==> src/rtl/tck_sched_pkg.sv <==
// Shared types and helpers for the TCK tick-burst scheduler.
// Holds the burst FSM states, the default widths and the tap-select range check.
package tck_sched_pkg;

    localparam int unsigned TAP_W_DEF = 14;
    localparam int unsigned SEL_W_DEF = 4;
    localparam int unsigned LEN_W_DEF = 16;

    typedef enum logic [1:0] {
        StIdle,
        StArm,
        StRun,
        StDone
    } state_e;

    // A tap index is usable only if it addresses an existing prescaler bit.
    function automatic logic sel_valid(input int unsigned sel, input int unsigned tap_w);
        return sel < tap_w;
    endfunction

endpackage

==> src/rtl/tap_edge_det.sv <==
// Rising-edge detector on one selectable bit of the prescaler count vector.
// While rearm is high the history is loaded but no edge is reported.
module tap_edge_det
    import tck_sched_pkg::*;
#(
    parameter int unsigned TAP_W = TAP_W_DEF,
    parameter int unsigned SEL_W = SEL_W_DEF
) (
    input  logic             clk,
    input  logic             reset_n,
    input  logic [TAP_W-1:0] tap_in,
    input  logic [SEL_W-1:0] sel,
    input  logic             en,
    input  logic             rearm,
    output logic             rise
);

    logic tap_bit;
    logic tap_prev;

    always_comb begin
        tap_bit = 1'b0;
        for (int i = 0; i < TAP_W; i++) begin
            if (sel == SEL_W'(i)) begin
                tap_bit = tap_in[i];
            end
        end
    end

    always_ff @(posedge clk or negedge reset_n) begin
        if (!reset_n) begin
            tap_prev <= 1'b0;
        end else if (en) begin
            tap_prev <= tap_bit;
        end
    end

    assign rise = en & ~rearm & tap_bit & ~tap_prev;

endmodule

==> src/rtl/tck_sched.sv <==
// Emits a software-sized burst of single-cycle TCK enable ticks, one per
// rising edge of a selected prescaler tap, then pulses done.
module tck_sched
    import tck_sched_pkg::*;
#(
    parameter int unsigned TAP_W = TAP_W_DEF,
    parameter int unsigned SEL_W = SEL_W_DEF,
    parameter int unsigned LEN_W = LEN_W_DEF
) (
    input  logic             clk,
    input  logic             reset_n,
    input  logic [TAP_W-1:0] tap_in,
    input  logic [SEL_W-1:0] cfg_sel,
    input  logic [LEN_W-1:0] cfg_len,
    input  logic             cfg_valid,
    output logic             cfg_ready,
    output logic             cfg_err,
    input  logic             start,
    input  logic             stop,
    output logic             tick,
    output logic             busy,
    output logic             done,
    output logic             aborted,
    output logic [LEN_W-1:0] remaining
);

    state_e           state_q;
    logic [SEL_W-1:0] sel_q;
    logic [LEN_W-1:0] len_q;

    logic             cfg_hs;
    logic             cfg_ok;
    logic [LEN_W-1:0] eff_len;
    logic             det_en;
    logic             det_rearm;
    logic             rise;

    assign cfg_hs    = cfg_valid & cfg_ready;
    assign cfg_ok    = sel_valid(32'(cfg_sel), TAP_W);
    // A start in the same cycle as an accepted config uses the new length.
    assign eff_len   = (cfg_hs && cfg_ok) ? cfg_len : len_q;
    assign det_en    = (state_q == StArm) || (state_q == StRun);
    assign det_rearm = (state_q == StArm);

    tap_edge_det #(
        .TAP_W (TAP_W),
        .SEL_W (SEL_W)
    ) u_tap_edge_det (
        .clk     (clk),
        .reset_n (reset_n),
        .tap_in  (tap_in),
        .sel     (sel_q),
        .en      (det_en),
        .rearm   (det_rearm),
        .rise    (rise)
    );

    always_ff @(posedge clk or negedge reset_n) begin
        if (!reset_n) begin
            state_q   <= StIdle;
            sel_q     <= '0;
            len_q     <= '0;
            remaining <= '0;
            tick      <= 1'b0;
            busy      <= 1'b0;
            done      <= 1'b0;
            aborted   <= 1'b0;
            cfg_err   <= 1'b0;
            cfg_ready <= 1'b1;
        end else begin
            tick    <= 1'b0;
            done    <= 1'b0;
            aborted <= 1'b0;
            cfg_err <= 1'b0;

            if (cfg_hs) begin
                if (cfg_ok) begin
                    sel_q <= cfg_sel;
                    len_q <= cfg_len;
                end else begin
                    cfg_err <= 1'b1;
                end
            end

            unique case (state_q)
                StIdle: begin
                    if (start) begin
                        if (eff_len == '0) begin
                            done <= 1'b1;
                        end else begin
                            remaining <= eff_len;
                            busy      <= 1'b1;
                            cfg_ready <= 1'b0;
                            state_q   <= StArm;
                        end
                    end
                end
                StArm: begin
                    if (stop) begin
                        aborted   <= 1'b1;
                        busy      <= 1'b0;
                        cfg_ready <= 1'b1;
                        state_q   <= StIdle;
                    end else begin
                        state_q <= StRun;
                    end
                end
                StRun: begin
                    // stop wins over a coincident edge: no tick, no decrement.
                    if (stop) begin
                        aborted   <= 1'b1;
                        busy      <= 1'b0;
                        cfg_ready <= 1'b1;
                        state_q   <= StIdle;
                    end else if (rise && (remaining != '0)) begin
                        tick      <= 1'b1;
                        remaining <= remaining - LEN_W'(1);
                        if (remaining == LEN_W'(1)) begin
                            state_q <= StDone;
                        end
                    end
                end
                StDone: begin
                    done      <= 1'b1;
                    busy      <= 1'b0;
                    cfg_ready <= 1'b1;
                    state_q   <= StIdle;
                end
                default: begin
                    state_q <= StIdle;
                end
            endcase
        end
    end

endmodule

==> config.mk <==
export PLATFORM = ihp-sg13g2
export DESIGN_NAME = tck_sched
export DESIGN_NICKNAME = d
export VERILOG_FILES = /design/src/rtl/tck_sched_pkg.sv /design/src/rtl/tap_edge_det.sv /design/src/rtl/tck_sched.sv
export SDC_FILE = /design/constraint.sdc
export NUM_CORES = 1
export LEC_CHECK = 0
export ABC_AREA = 1
export BUFFER_PORTS_ARGS = -buffer_cell sg13g2_buf_2
export CAP_MARGIN = 20
export CORE_ASPECT_RATIO = 1.25
export CORE_MARGIN = 35
export CORE_UTILIZATION = 30
export DETAILED_ROUTE_END_ITERATION = 6
export MAX_ROUTING_LAYER = Metal4
export PLACE_DENSITY_LB_ADDON = 0.25
export SLEW_MARGIN = 20
export SYNTH_ARGS = -nofsm -noshare
export SYNTH_HDL_FRONTEND = slang
export SYNTH_SLANG_ARGS = --single-unit
==> constraint.sdc <==
create_clock -name clk -period 1.6 [get_ports clk]
set_input_delay 0.16 -clock clk [delete_from_list [all_inputs] [get_ports clk]]
set_output_delay 0.16 -clock clk [all_outputs]
set_load 0.01 [all_outputs]
Word level (Yosys, flattened, before mapping)
Cells that the tools add are included.

Add/subtract/negate cells: 1. Bitwise logic cells: 6. Reduce and logical (&&, ||, !) cells: 13. Magnitude comparators: 1. Muxes and demuxes: 45. Equal/unequal tests: 24.

Operators by type and width (number): 2-to-1 mux 16 bit (5); one-hot mux 16 bit (2 select lines) (1); 2-to-1 mux 1 bit (29); == test 4 bit (second input constant) (6); == test 16 x 1 -> 1 bit (second input constant) (1); == test 4 x 3 -> 1 bit (second input constant) (4); logical NOT 16 bit (1); nonzero test 16 bit (1); subtractor 16 x 1 -> 16 bit (second input constant) (1); 2-to-1 mux 2 bit (6); == test 4 x 2 -> 1 bit (second input constant) (2); one-hot mux 2 bit (4 select lines) (1); inequality test 2 bit (second input constant) (3); inequality test 3 x 2 -> 1 bit (second input constant) (2); one-hot mux 1 bit (3 select lines) (2); AND reduction 5 bit (1); AND 1 bit (4); == test 2 bit (second input constant) (2); == test 4 x 1 -> 1 bit (second input constant) (1); logical NOT 4 bit (1); < comparator 4 bit (second input constant) (1); inequality test 2 x 1 -> 1 bit (second input constant) (2); AND reduction 4 bit (1); AND reduction 3 bit (1); other kinds (9) (11).

Logic and storage cells: 101. Flip-flop bits (word level): 45. Output and inout bits: 22.

Longest topological paths before layout
Gate-level depths: netlist (run 1).

Depth in word-level cells: 21. Gate-level depth with buffers: 15. Gate-level depth less buffers: 12.

Modules after synthesis
From an unflattened synthesis (run 1), not the netlist that was laid out.

Cell total of the unflattened synthesis: 352. Area, all modules: 4837.1 um2.

By module, submodules not included: tck_sched (instances 1, cells an instance 307, area each 4430.7 um2, seq. area each 2155.5 um2); tap_edge_det (instances 1, cells an instance 45, area each 406.4 um2, seq. area each 49.0 um2).

Worst setup path before layout (run 1)
OpenSTA, ideal clock, no wires.

Path kind: in2reg. From: input port cfg_valid. To: register remaining[14]. Arrival time: 1.317 ns. Stages: 13. Library setup time: 0.118 ns. Setup slack: 0.165 ns. Data required time: 1.482 ns. Path through: nor2b_2 > nand2_2 > buf_8 > buf_8 > o21ai_1 > nand3_1 > nor2_2 > nand2_2 > nand3_1 > buf_8 > buf_16 > nand2_2 > nand2_1.

Cells in the longest elaborated chain, start to end: 6. Elaborated cells on any way between the ends: 9.

RTL lines: start, declared (line tck_sched.sv:15) `input logic cfg_valid,`; AND 1 bit * (line tck_sched.sv:38) `assign cfg_hs = cfg_valid & cfg_ready;`; logical AND 1 bit * (line tck_sched.sv:41) `assign eff_len = (cfg_hs && cfg_ok) ? cfg_len : len_q;`; 2-to-1 mux 16 bit * (line tck_sched.sv:41); logical NOT 16 bit or 2-to-1 mux 16 bit (tied branches) (line tck_sched.sv:88) `if (eff_len == '0) begin`; inequality test 2 bit (no line) or 2-to-1 mux 16 bit (tied branches); AND reduction 5 bit (no line) or one-hot mux 16 bit (2 select lines) (tied branches); end signal, assigned (line tck_sched.sv:91) `remaining <= eff_len;`; end signal, assigned (line tck_sched.sv:117) `remaining <= remaining - LEN_W'(1);`; end, declared (line tck_sched.sv:24) `output logic [LEN_W-1:0] remaining`.

Every way passes the cells marked *; elsewhere a longest branch is shown, timed or not. The select of a mux whose other input is x is not followed. A chain may end at the register's enable or synchronous reset.

Final worst setup path (run 1)
From: register cfg_ready. To: register remaining[1].

Cells in the longest elaborated chain, start to end: 6. Elaborated cells on any way between the ends: 9.

RTL lines: start, declared (line tck_sched.sv:16) `output logic cfg_ready,`; start signal, assigned (line tck_sched.sv:69) `cfg_ready <= 1'b1;`; start signal, assigned (line tck_sched.sv:93) `cfg_ready <= 1'b0;`; start signal, assigned (line tck_sched.sv:102) `cfg_ready <= 1'b1;`; AND 1 bit * (line tck_sched.sv:38); logical AND 1 bit * (line tck_sched.sv:41); 2-to-1 mux 16 bit * (line tck_sched.sv:41); logical NOT 16 bit or 2-to-1 mux 16 bit (tied branches) (line tck_sched.sv:88); inequality test 2 bit (no line) or 2-to-1 mux 16 bit (tied branches); AND reduction 5 bit (no line) or one-hot mux 16 bit (2 select lines) (tied branches).

Marked as above.

==> results of run 1 <==
-- where the power goes --
part	total (mW)	switching (mW)	internal (mW)
sequential	2.48	0.229	2.25
combinational	1.97	1.12	0.845
clock	0.464	0.251	0.212
-- cell families after synthesis --
kind of cell           after synthesis  share of synthesized area, %
multiplexers                         1                         0.384
XOR/XNOR                             6                          1.84
AO/OA/AOI/OAI                       41                          8.37
AND/OR/NAND/NOR                    193                          34.6
buffers and inverters               50                          8.11
flip-flops                          45                          46.7
-- layer usage --
layer / vias up / global-route usage [%] / part of all wire (%)
Metal5: - / - / 0
Metal4: 0 / 0 / 0.70
Metal3: 23 / 6.90 / 49
Metal2: 1076 / 8.64 / 50
Metal1: 1331 / - / -
-- final timing paths --
| check | to | depth (start not counted) | slack [ps] |
|---|---|---|---|
| max in group asynchronous | cfg_err$_DFF_PN0_ | 3 | 980 |
| max reg2reg | remaining[1]$_DFFE_PN0P_ | 11 | 180 |
| min in group asynchronous | remaining[11]$_DFFE_PN0P_ | 1 | 160 |
| min reg2reg | busy$_DFFE_PN0P_ | 2 | 290 |
| max | remaining[1]$_DFFE_PN0P_ | 11 | 180 |
| min | tick$_DFF_PN0_ | 2 | 80 |
-- critical path, delay by kind of cell, from the launching register on --
kind                   cells  cell delay (ps)
buffers and inverters      2              290
flip-flops                 1              200
AO/OA/AOI/OAI              1              170
AND/OR/NAND/NOR            8              660
-- layout by cell type (no fill, tap or decap), types with 2 or more instances in the layout --
cell,synthesis,routed
buf_4,0,11
o21ai_1,20,20
dfrbpq_2,0,2
nand4_1,3,3
nand2b_1,10,10
inv_1,40,42
nor3_1,2,2
a21o_1,2,2
dfrbpq_1,45,43
nand2_2,14,15
nand3b_1,4,4
nor2b_2,2,2
and2_1,4,4
xor2_1,2,2
buf_1,3,40
nor2_1,30,30
xnor2_1,4,4
a22oi_1,6,6
nand3_1,42,42
nand2_1,69,68
nor2_2,4,4
nor4_1,2,2
nor2b_1,7,7
a21oi_1,12,12
buf_2,3,64
-- what timing repair did --
item / CTS / global route
gates cloned: 0 / 0
pin swaps: 0 / 4
resized for setup: 1 / 6
setup buffers: 0 / 3
hold buffers: 0 / 0
setup endpoints to repair: 8 / 16
-- sequential cells by signal, indices dropped and copies added (netlist names) --
name	flops
cfg_err	1
u_tap_edge_det.tap_prev	1
aborted	1
sel_q	4
remaining	16
tick	1
state_q	2
cfg_ready	1
busy	1
len_q	16
done	1
-- cell type report --
class / instances / area [um^2]
clock inverters: 3 / 16.3
clock buffers: 9 / 131
multi-input cells: 241 / 2140
fillers: 1039 / 9580
inverters: 40 / 220
flip-flops and latches: 45 / 2210
repair buffers: 107 / 924
-- per-stage QoR --
step           area, um^2  power (mW)
6_report             5640        4.92
5_1_grt              5640        5.30
4_1_cts              5600        4.94
3_5_place_dp         5450        4.47
3_3_place_gp         5450        4.45
2_1_floorplan        4720        3.79
==> flow_summary.yaml, run 1 <==
synthesis:
  synth_top_area_cell: "dfrbpq_1"
  synth_cells: 336
  synth_seq_cells: 45
  ys_warn_count: 1
  avgSynthCellArea_um2: 14.1
  netlist_top_cells_area: "dfrbpq_1 47%, nand2_1 11%, nand3_1 8.1%"
  synth_cell_type_count: 27
  synth_top_area_share_pct: 46.7
  synth.most_common_cell: "nand2_1"
  synth_area_mm2: 0.00472
  ys_seq_area_share_pct: 46.7
  synth_common_cells: "69 x nand2_1, 45 x dfrbpq_1, 42 x nand3_1, 40 x inv_1, 30 x nor2_1"
  ys.flop_type: "dfrbpq_1"
  synth_fp_nets: 375
route:
  dr_wl_metal3_mm: 5.47
  via_per_inst: 5.46
  wl_mm: 11.1
  drc: 0
  routedWlPerCell_um: 25.0
  route.metal4.wl_um: 78
  drtIter0Drc: 63
  ant_nets: 0
  vias: 2430
  wl_metal2_mm: 5.58
  dr.pass1.iters: 4
placement:
  gp_congestion: 0.664
  dpl.hpwl_mm: 9.37
  place_ws_ps: -26.3
  dpl.cell_count: 430
  port_buffers: 60
sta:
  finalSetupTns_ps: 0
  hold_viol_final: 0
  finalSetupViolations: 0
  drv_fanout: 0
  grt_setup_unrepaired: "no"
  finalMaxSlewViolations: 0
  min_period_over_period_pct: 88.9
  whs_ps: 81.7
  fin_crit_ps: 1420
  skew_ps: 5.36
  tightestPinTransition_ps: 328
  worst_slack_ps: 178
  max_freq_ghz: 0.703
  relSlewSlack_pct: 86.9
worst_setup_path:
  end_kind: "register"
  startpoint_type: "register"
  crit_chain: "nor2b_2 -> nand2_2 -> buf_1 -> o21ai_1 -> nand3_1 -> nor2_2 -> nand2_2 -> nand3_1 -> buf_4 -> nand2_2 -> nand2_1"
  required_ps: 1710
  critical_path.max_fanout: 8
  crit_slowest_cell: "dfrbpq_1"
  cp-startpoint: "cfg_ready$_DFFE_PN1P_"
  cp_common_cell: "nand2_2"
  r2r_start: "cfg_ready$_DFFE_PN1P_"
  cp.arrival_ps: 1540
  crit_type: "reg2reg"
  slowest_delay_ps: 200
global_routing:
  grt_antenna_before_repair: 0
  grt_pass1_vias: 2559
  grt_usage_pct: 5.31
  grt-ovfl-total: 0
  grt_max_degree: 9
  grt_pass1_wl_mm: 16.6
layout:
  final_cells: 445
  antenna_cells: 0
  nets: 483
  areaGrowthSynthToFinish_pct: 19.4
  post-route-util_pct: 37.0
  drive_gt1_share_pct: 22.7
floorplanning:
  io_pins: 61
  taps: 0
  core_mm2: 0.0152
  start_util_pct: 31.0
  die_area_mm2: 0.0383
  placementRows: 36
  dieWidth_um: 182
  chipHeight_um: 210
power_and_ir_drop:
  p_leak_nw: 616
  power_density_mw_per_mm2: 872
  vdd_drop_max_mv: 11.3
hold_path:
  worstHoldStart: "stop"
  hold_path.class: "in2reg"
outcome:
  status: "finished, final reports clean"
clocking:
  cts_root_buffer: "buf_4"
  numCtsBuffers: 9
  clock_sinks: 45
  path_clk_slew_ps: 50
  cts_tree: "built"
  insertion_delay_ps: 230
  htreeDepth: 3
  clk_path_buf_depth: 2
run:
  drv_cap: 0
Note: power is estimated with default switching activity, not from simulation.
==> run 2: changes to the inputs <==
- CTS_BUF_LIST: unset -> sg13g2_buf_2 sg13g2_buf_4 sg13g2_buf_8
- SETUP_SLACK_MARGIN: unset -> 0.4
==> run 2 against run 1 <==
  * Flip-flop and latch count did not move
  * Cell count rose by 6.3%
  * Critical path depth rose by 4
  * Maximum frequency rose by 2.0%
  * Die area did not move
  * Sequential share of layout area fell by 2.8 points
  * Register-to-register slack improved by 30 ps
  * Sequential power rose by 2%
  * Critical path type unchanged
  * Critical endpoint is now remaining[6]$_DFFE_PN0P_
==> flow_summary.yaml, run 2 (synthesized netlist as in run 1, its figures left out) <==
clocking:
  hold_buffers: 0
  cts_tree: "built"
  htreeDepth: 3
  cts_root_buffer: "buf_4"
  clock_sinks: 45
  path_clk_slew_ps: 50
  numCtsBuffers: 9
  insertion_delay_ps: 240
  clk_path_buf_depth: 2
power_and_ir_drop:
  sw_frac_of_total_pct: 32.6
  power_frac_seq_pct: 47.2
  p_int_mw: 3.59
  power_frac_clock_pct: 8.8
  vdd_drop_max_mv: 9.19
  p_sw_mw: 1.74
  p_leak_nw: 596
  pwr-share-comb_pct: 44.0
  power_density_mw_per_mm2: 877
global_routing:
  grt_usage_pct: 5.63
  grt_pass1_vias: 2643
  grt_antenna_before_repair: 0
  grt-ovfl-total: 0
  grt_pass1_wl_mm: 17.6
  grt_max_degree: 9
worst_setup_path:
  required_ps: 1720
  critPathTopFamily: "simple AND/OR/NAND/NOR gates"
  crit_type: "reg2reg"
  r2r_end: "remaining[6]$_DFFE_PN0P_"
  r2r_cells: 15
  r2r_setup_slack_ps: 210
  critical_path.max_fanout: 8
  slowest_delay_ps: 200
  end_kind: "register"
  r2r_start: "cfg_ready$_DFFE_PN1P_"
  crit_chain: "nor2b_2 -> nand2_2 -> buf_8 -> buf_8 -> nand2_1 -> o21ai_1 -> nor2_2 -> nand2_1 -> nor2b_2 -> nand2_2 -> nand3_1 -> buf_2 -> buf_8 -> nand2_2 -> nand2_1"
  cp.arrival_ps: 1520
  startpoint_type: "register"
  critical_path_buf_inv_count: 4
  crit_slowest_cell: "dfrbpq_2"
route:
  vias: 2592
  drc: 0
  dr.pass1.iters: 4
  wl_mm: 11.7
  via_per_inst: 5.48
  routedWlPerCell_um: 24.8
  drtIter0Drc: 104
  ant_nets: 0
sta:
  skew_ps: 4.38
  fin_crit_ps: 1390
  tightestPinTransition_ps: 287
  finalSetupTns_ps: 0
  grt_setup_unrepaired: "yes"
  relSlewSlack_pct: 88.6
  hold_viol_final: 0
  finalSetupViolations: 0
  drv_fanout: 0
  min_period_over_period_pct: 87.1
  finalMaxSlewViolations: 0
  max_freq_ghz: 0.717
hold_path:
  worstHoldStart: "stop"
  hold_path.class: "in2reg"
  hold_path_depth: 2
  min_to: "tick$_DFF_PN0_"
layout:
  layout_commonest_cell: "buf_2"
  post-route-util_pct: 40.0
  antenna_cells: 0
  fillCellCount: 1011
  regArea_mm2: 0.00221
  reg_top3: "len_q: 16 flops, remaining: 16 flops, sel_q: 4 flops"
  nets: 511
  multi_input_area_mm2: 0.00218
  areaGrowthSynthToFinish_pct: 28.8
  final_cell_mix: "66 x buf_2, 63 x nand2_1, 57 x buf_1"
  drive_gt1_share_pct: 27.3
floorplanning:
  placementRows: 36
  io_pins: 61
  dieWidth_um: 182
  taps: 0
  start_util_pct: 31.0
  die_area_mm2: 0.0383
  chipHeight_um: 210
  core_mm2: 0.0152
run:
  drv_cap: 0
placement:
  dpl.hpwl_mm: 9.31
  gp_congestion: 0.660
  port_buffers: 60
outcome:
  status: "finished, final reports clean"
==> run 2: power by group through the flow <==
stage / Combinational [mW] / Sequential (mW) / Clock, mW
after floorplan: 1.30 / 2.50 / 0
after global placement: 1.87 / 2.52 / 0
after detailed placement: 1.88 / 2.52 / 0
after CTS: 2.24 / 2.51 / 0.489
after global routing: 2.64 / 2.56 / 0.534
final: 2.35 / 2.52 / 0.471
==> run 2: metrics by stage <==
| step | power, mW | setup slack (ps) | hold slack, ps | std cells | instance area, um^2 |
|---|---|---|---|---|---|
| floorplan | 3.81 | 178 | 216 | 336 | 4750 |
| global placement | 4.39 | 38.7 | 292 | 418 | 5350 |
| detailed placement | 4.41 | 26.6 | 287 | 418 | 5350 |
| CTS | 5.24 | 216 | 70.3 | 462 | 5930 |
| global route | 5.73 | 106 | 64.3 | 473 | 6080 |
| finish | 5.33 | 206 | 81.9 | 473 | 6080 |
==> run 2: metal layers <==
layer / wire (um) / track usage [%] / up-vias
Metal4: 175 / 0.123 / 0
Metal3: 5310 / 6.36 / 25
Metal5: 0 / - / -
Metal2: 6260 / 10.2 / 1163
Metal1: - / - / 1404
==> run 2: worst max path at each step <==
stage / start / end / slack, ps / depth (start not counted)
floorplan: cfg_valid / remaining[14]$_DFFE_PN0P_ / 180 / 13
global placement: cfg_sel[1] / remaining[12]$_DFFE_PN0P_ / 40 / 13
detailed placement: cfg_sel[1] / remaining[11]$_DFFE_PN0P_ / 30 / 13
CTS: cfg_ready$_DFFE_PN1P_ / remaining[12]$_DFFE_PN0P_ / 220 / 12
global route: cfg_ready$_DFFE_PN1P_ / remaining[11]$_DFFE_PN0P_ / 110 / 15
finish: cfg_ready$_DFFE_PN1P_ / remaining[6]$_DFFE_PN0P_ / 210 / 15
==> run 2: worst register-to-register path, stage by stage (launching register included) <==
cell and delay [ps]:
dfrbpq_2 200, nor2b_2 70, nand2_2 90, buf_8 100, buf_8 80, nand2_1 40
o21ai_1 80, nor2_2 90, nand2_1 80, nor2b_2 70, nand2_2 70, nand3_1 50
buf_2 90, buf_8 90, nand2_2 50, nand2_1 40
==> run 2: final cells by class <==
| cell class | count | share of cell area, % |
|---|---|---|
| multi-input combinational | 241 | 35.9 |
| inverter | 40 | 3.79 |
| timing repair buffer | 135 | 21.5 |
| clock inverter | 3 | 0.268 |
| clock buffer | 9 | 2.15 |
| sequential | 45 | 36.4 |
==> run 2: what timing repair did <==
item / in CTS / in global routing
setup buffers: 32 / 11
resized for setup: 36 / 13
setup endpoints to repair: 20 / 21
pin swaps: 29 / 15
==> run 3: changes to the inputs <==
- ABC_AREA: 1 -> unset
==> run 3 against run 2 <==
  * Cell count down 17%
  * Global-route usage up 0.50 points
  * Sequential power down 4%
  * Wire length up 5.7%
  * Clock power up 8.3%
  * Largest cell class is now multi-input combinational cells
  * Highest routed layer unchanged
==> flow_summary.yaml, run 3 <==
power_and_ir_drop:
  p_leak_nw: 571
  power_density_mw_per_mm2: 784
  p_total_mw: 4.59
  vdd_drop_max_mv: 8.95
layout:
  fillCellCount: 933
  fin_area_mm2: 0.00586
  drive_gt1_share_pct: 29.8
  reg_top3: "len_q: 16 flops, remaining: 16 flops, sel_q: 4 flops"
  layout_commonest_cell: "buf_2"
  final_cell_mix: "73 x buf_2, 45 x buf_1, 41 x dfrbpq_1"
  antenna_cells: 0
  nets: 428
  areaGrowthSynthToFinish_pct: 28.6
sta:
  finalSetupViolations: 0
  hold_viol_final: 0
  grt_setup_unrepaired: "yes"
  skew_ps: 6.74
  tightestPinTransition_ps: 242
  finalMaxSlewViolations: 0
  worst_slack_ps: 122
  finalSetupTns_ps: 0
  drv_fanout: 0
  fin_crit_ps: 1480
  max_freq_ghz: 0.677
  min_period_over_period_pct: 92.4
  relSlewSlack_pct: 90.3
global_routing:
  grt_max_degree: 9
  grt_antenna_before_repair: 0
  grt_usage_pct: 6.13
  grt_pass1_vias: 2530
  grt_pass1_wl_mm: 18.3
  grt-ovfl-total: 0
clocking:
  insertion_delay_ps: 240
  cts_tree: "built"
  clock_sinks: 45
  cts_root_buffer: "buf_4"
  path_clk_slew_ps: 50
  numCtsBuffers: 9
  htreeDepth: 3
  clk_path_buf_depth: 2
route:
  routedWlPerCell_um: 31.6
  via_per_inst: 6.26
  wl_metal2_mm: 6.55
  dr.pass1.iters: 4
  ant_nets: 0
  dr_wl_metal3_mm: 5.57
  drc: 0
  drtIter0Drc: 85
  wl_mm: 12.4
  route.metal4.wl_um: 292
  vias: 2459
placement:
  dpl.hpwl_mm: 9.89
  placed_area_mm2: 0.00529
  port_buffers: 60
  place_ws_ps: 49.5
  gp_congestion: 0.664
floorplanning:
  chipHeight_um: 208
  start_util_pct: 31.3
  dieWidth_um: 180
  die_area_mm2: 0.0374
  io_pins: 61
  core_mm2: 0.0145
  placementRows: 35
  taps: 0
synthesis:
  ys.flop_type: "dfrbpq_1"
  synth_area_mm2: 0.00455
  synth_comb_area_leader: "simple AND/OR/NAND/NOR gates"
  synth-xor-area-share_pct: 0.319
  ys_seq_area_share_pct: 48.4
  synth_compound_area_share_pct: 14.4
  synth_seq_cells: 45
  synth-simple-area-share_pct: 21.6
  synth_common_cells: "45 x dfrbpq_1, 28 x mux2_1, 21 x o21ai_1, 19 x nor2_1"
  ys_warn_count: 1
  synth_fp_nets: 303
  synth.area.mux_share_pct: 11.2
  synth_cells: 264
  synth_top_area_cell: "dfrbpq_1"
  synth_top_area_share_pct: 48.4
  avgSynthCellArea_um2: 17.3
  netlist_top_cells_area: "dfrbpq_1 48%, mux2_1 11%, o21ai_1 4.2%"
  synth.most_common_cell: "dfrbpq_1"
  synth_cell_type_count: 35
worst_setup_path:
  cp.arrival_ps: 1600
  r2r_setup_slack_ps: 120
  crit_type: "reg2reg"
  end_kind: "register"
  required_ps: 1720
  critical_path.max_fanout: 3
  startpoint_type: "register"
hold_path:
  hold_path.class: "in2reg"
outcome:
  status: "finished, final reports clean"
run:
  drv_cap: 0
## run 3: cells by family (layout without fill, tap and decap cells)
family / count (synthesis) / in the layout
XOR/XNOR: 1 / 1
AND/OR/NAND/NOR: 103 / 103
flip-flops: 45 / 45
AO/OA/AOI/OAI: 63 / 63
multiplexers: 28 / 28
buffers and inverters: 24 / 153
## run 3: layer usage
| layer | vias to the layer above | track usage [%] | share of wire (%) |
|---|---|---|---|
| Metal4 | 0 | 0 | 2.4 |
| Metal2 | 1152 | 11.2 | 53 |
| Metal1 | 1254 | - | - |
| Metal5 | - | - | 0 |
| Metal3 | 53 | 6.92 | 45 |
## run 3: cell type report
| cell class | instances | area, um^2 | share of cell area (%) |
|---|---|---|---|
| clock buffer | 12 | 158 | 2.70 |
| sequential | 45 | 2210 | 37.8 |
| inverter | 15 | 96.2 | 1.64 |
| multi-input combinational | 195 | 2240 | 38.3 |
| clock inverter | 3 | 16.3 | 0.279 |
| timing repair buffer | 123 | 1130 | 19.3 |
## run 3: repair_timing
action,in CTS,in global routing
gates resized for setup,14,12
pin swaps,8,9
setup buffers,24,4
hold buffers,0,0
endpoints found under the setup margin,25,21
## run 3: report_power, final
group          internal [mW]  switching [mW]  total [mW]
clock                  0.248           0.261       0.510
sequential              2.20           0.217        2.42
combinational          0.817           0.847        1.66
## run 3: final timing paths
check,startpoint,end,cells past startpoint
min,stop,aborted$_DFF_PN0_,2
max reg2reg,sel_q[2]$_DFFE_PN0P_,u_tap_edge_det.tap_prev$_DFFE_PN0P_,12
max,sel_q[2]$_DFFE_PN0P_,u_tap_edge_det.tap_prev$_DFFE_PN0P_,12
min in group asynchronous,reset_n,state_q[0]$_DFFE_PN0P_,1
max in group asynchronous,reset_n,remaining[6]$_DFFE_PN0P_,3
min reg2reg,state_q[0]$_DFFE_PN0P_,state_q[0]$_DFFE_PN0P_,1
## run 3: worst max-delay path, stage by stage, from the launching register on
cell and delay [ps]:
dfrbpq_2 200, mux2_1 160, mux2_1 120, a221oi_1 220
buf_1 120, buf_1 60, buf_1 60, buf_1 70
buf_1 70, buf_1 60, buf_2 70, nand2_2 50
mux2_1 110
## run 3: metrics by stage
step	hold slack [ps]	std cells	util (%)
floorplan	247	264	-
global placement	289	350	36.3
detailed placement	282	350	36.3
CTS	92.7	389	39.4
global route	82.1	393	40.3
finish	105	393	40.3
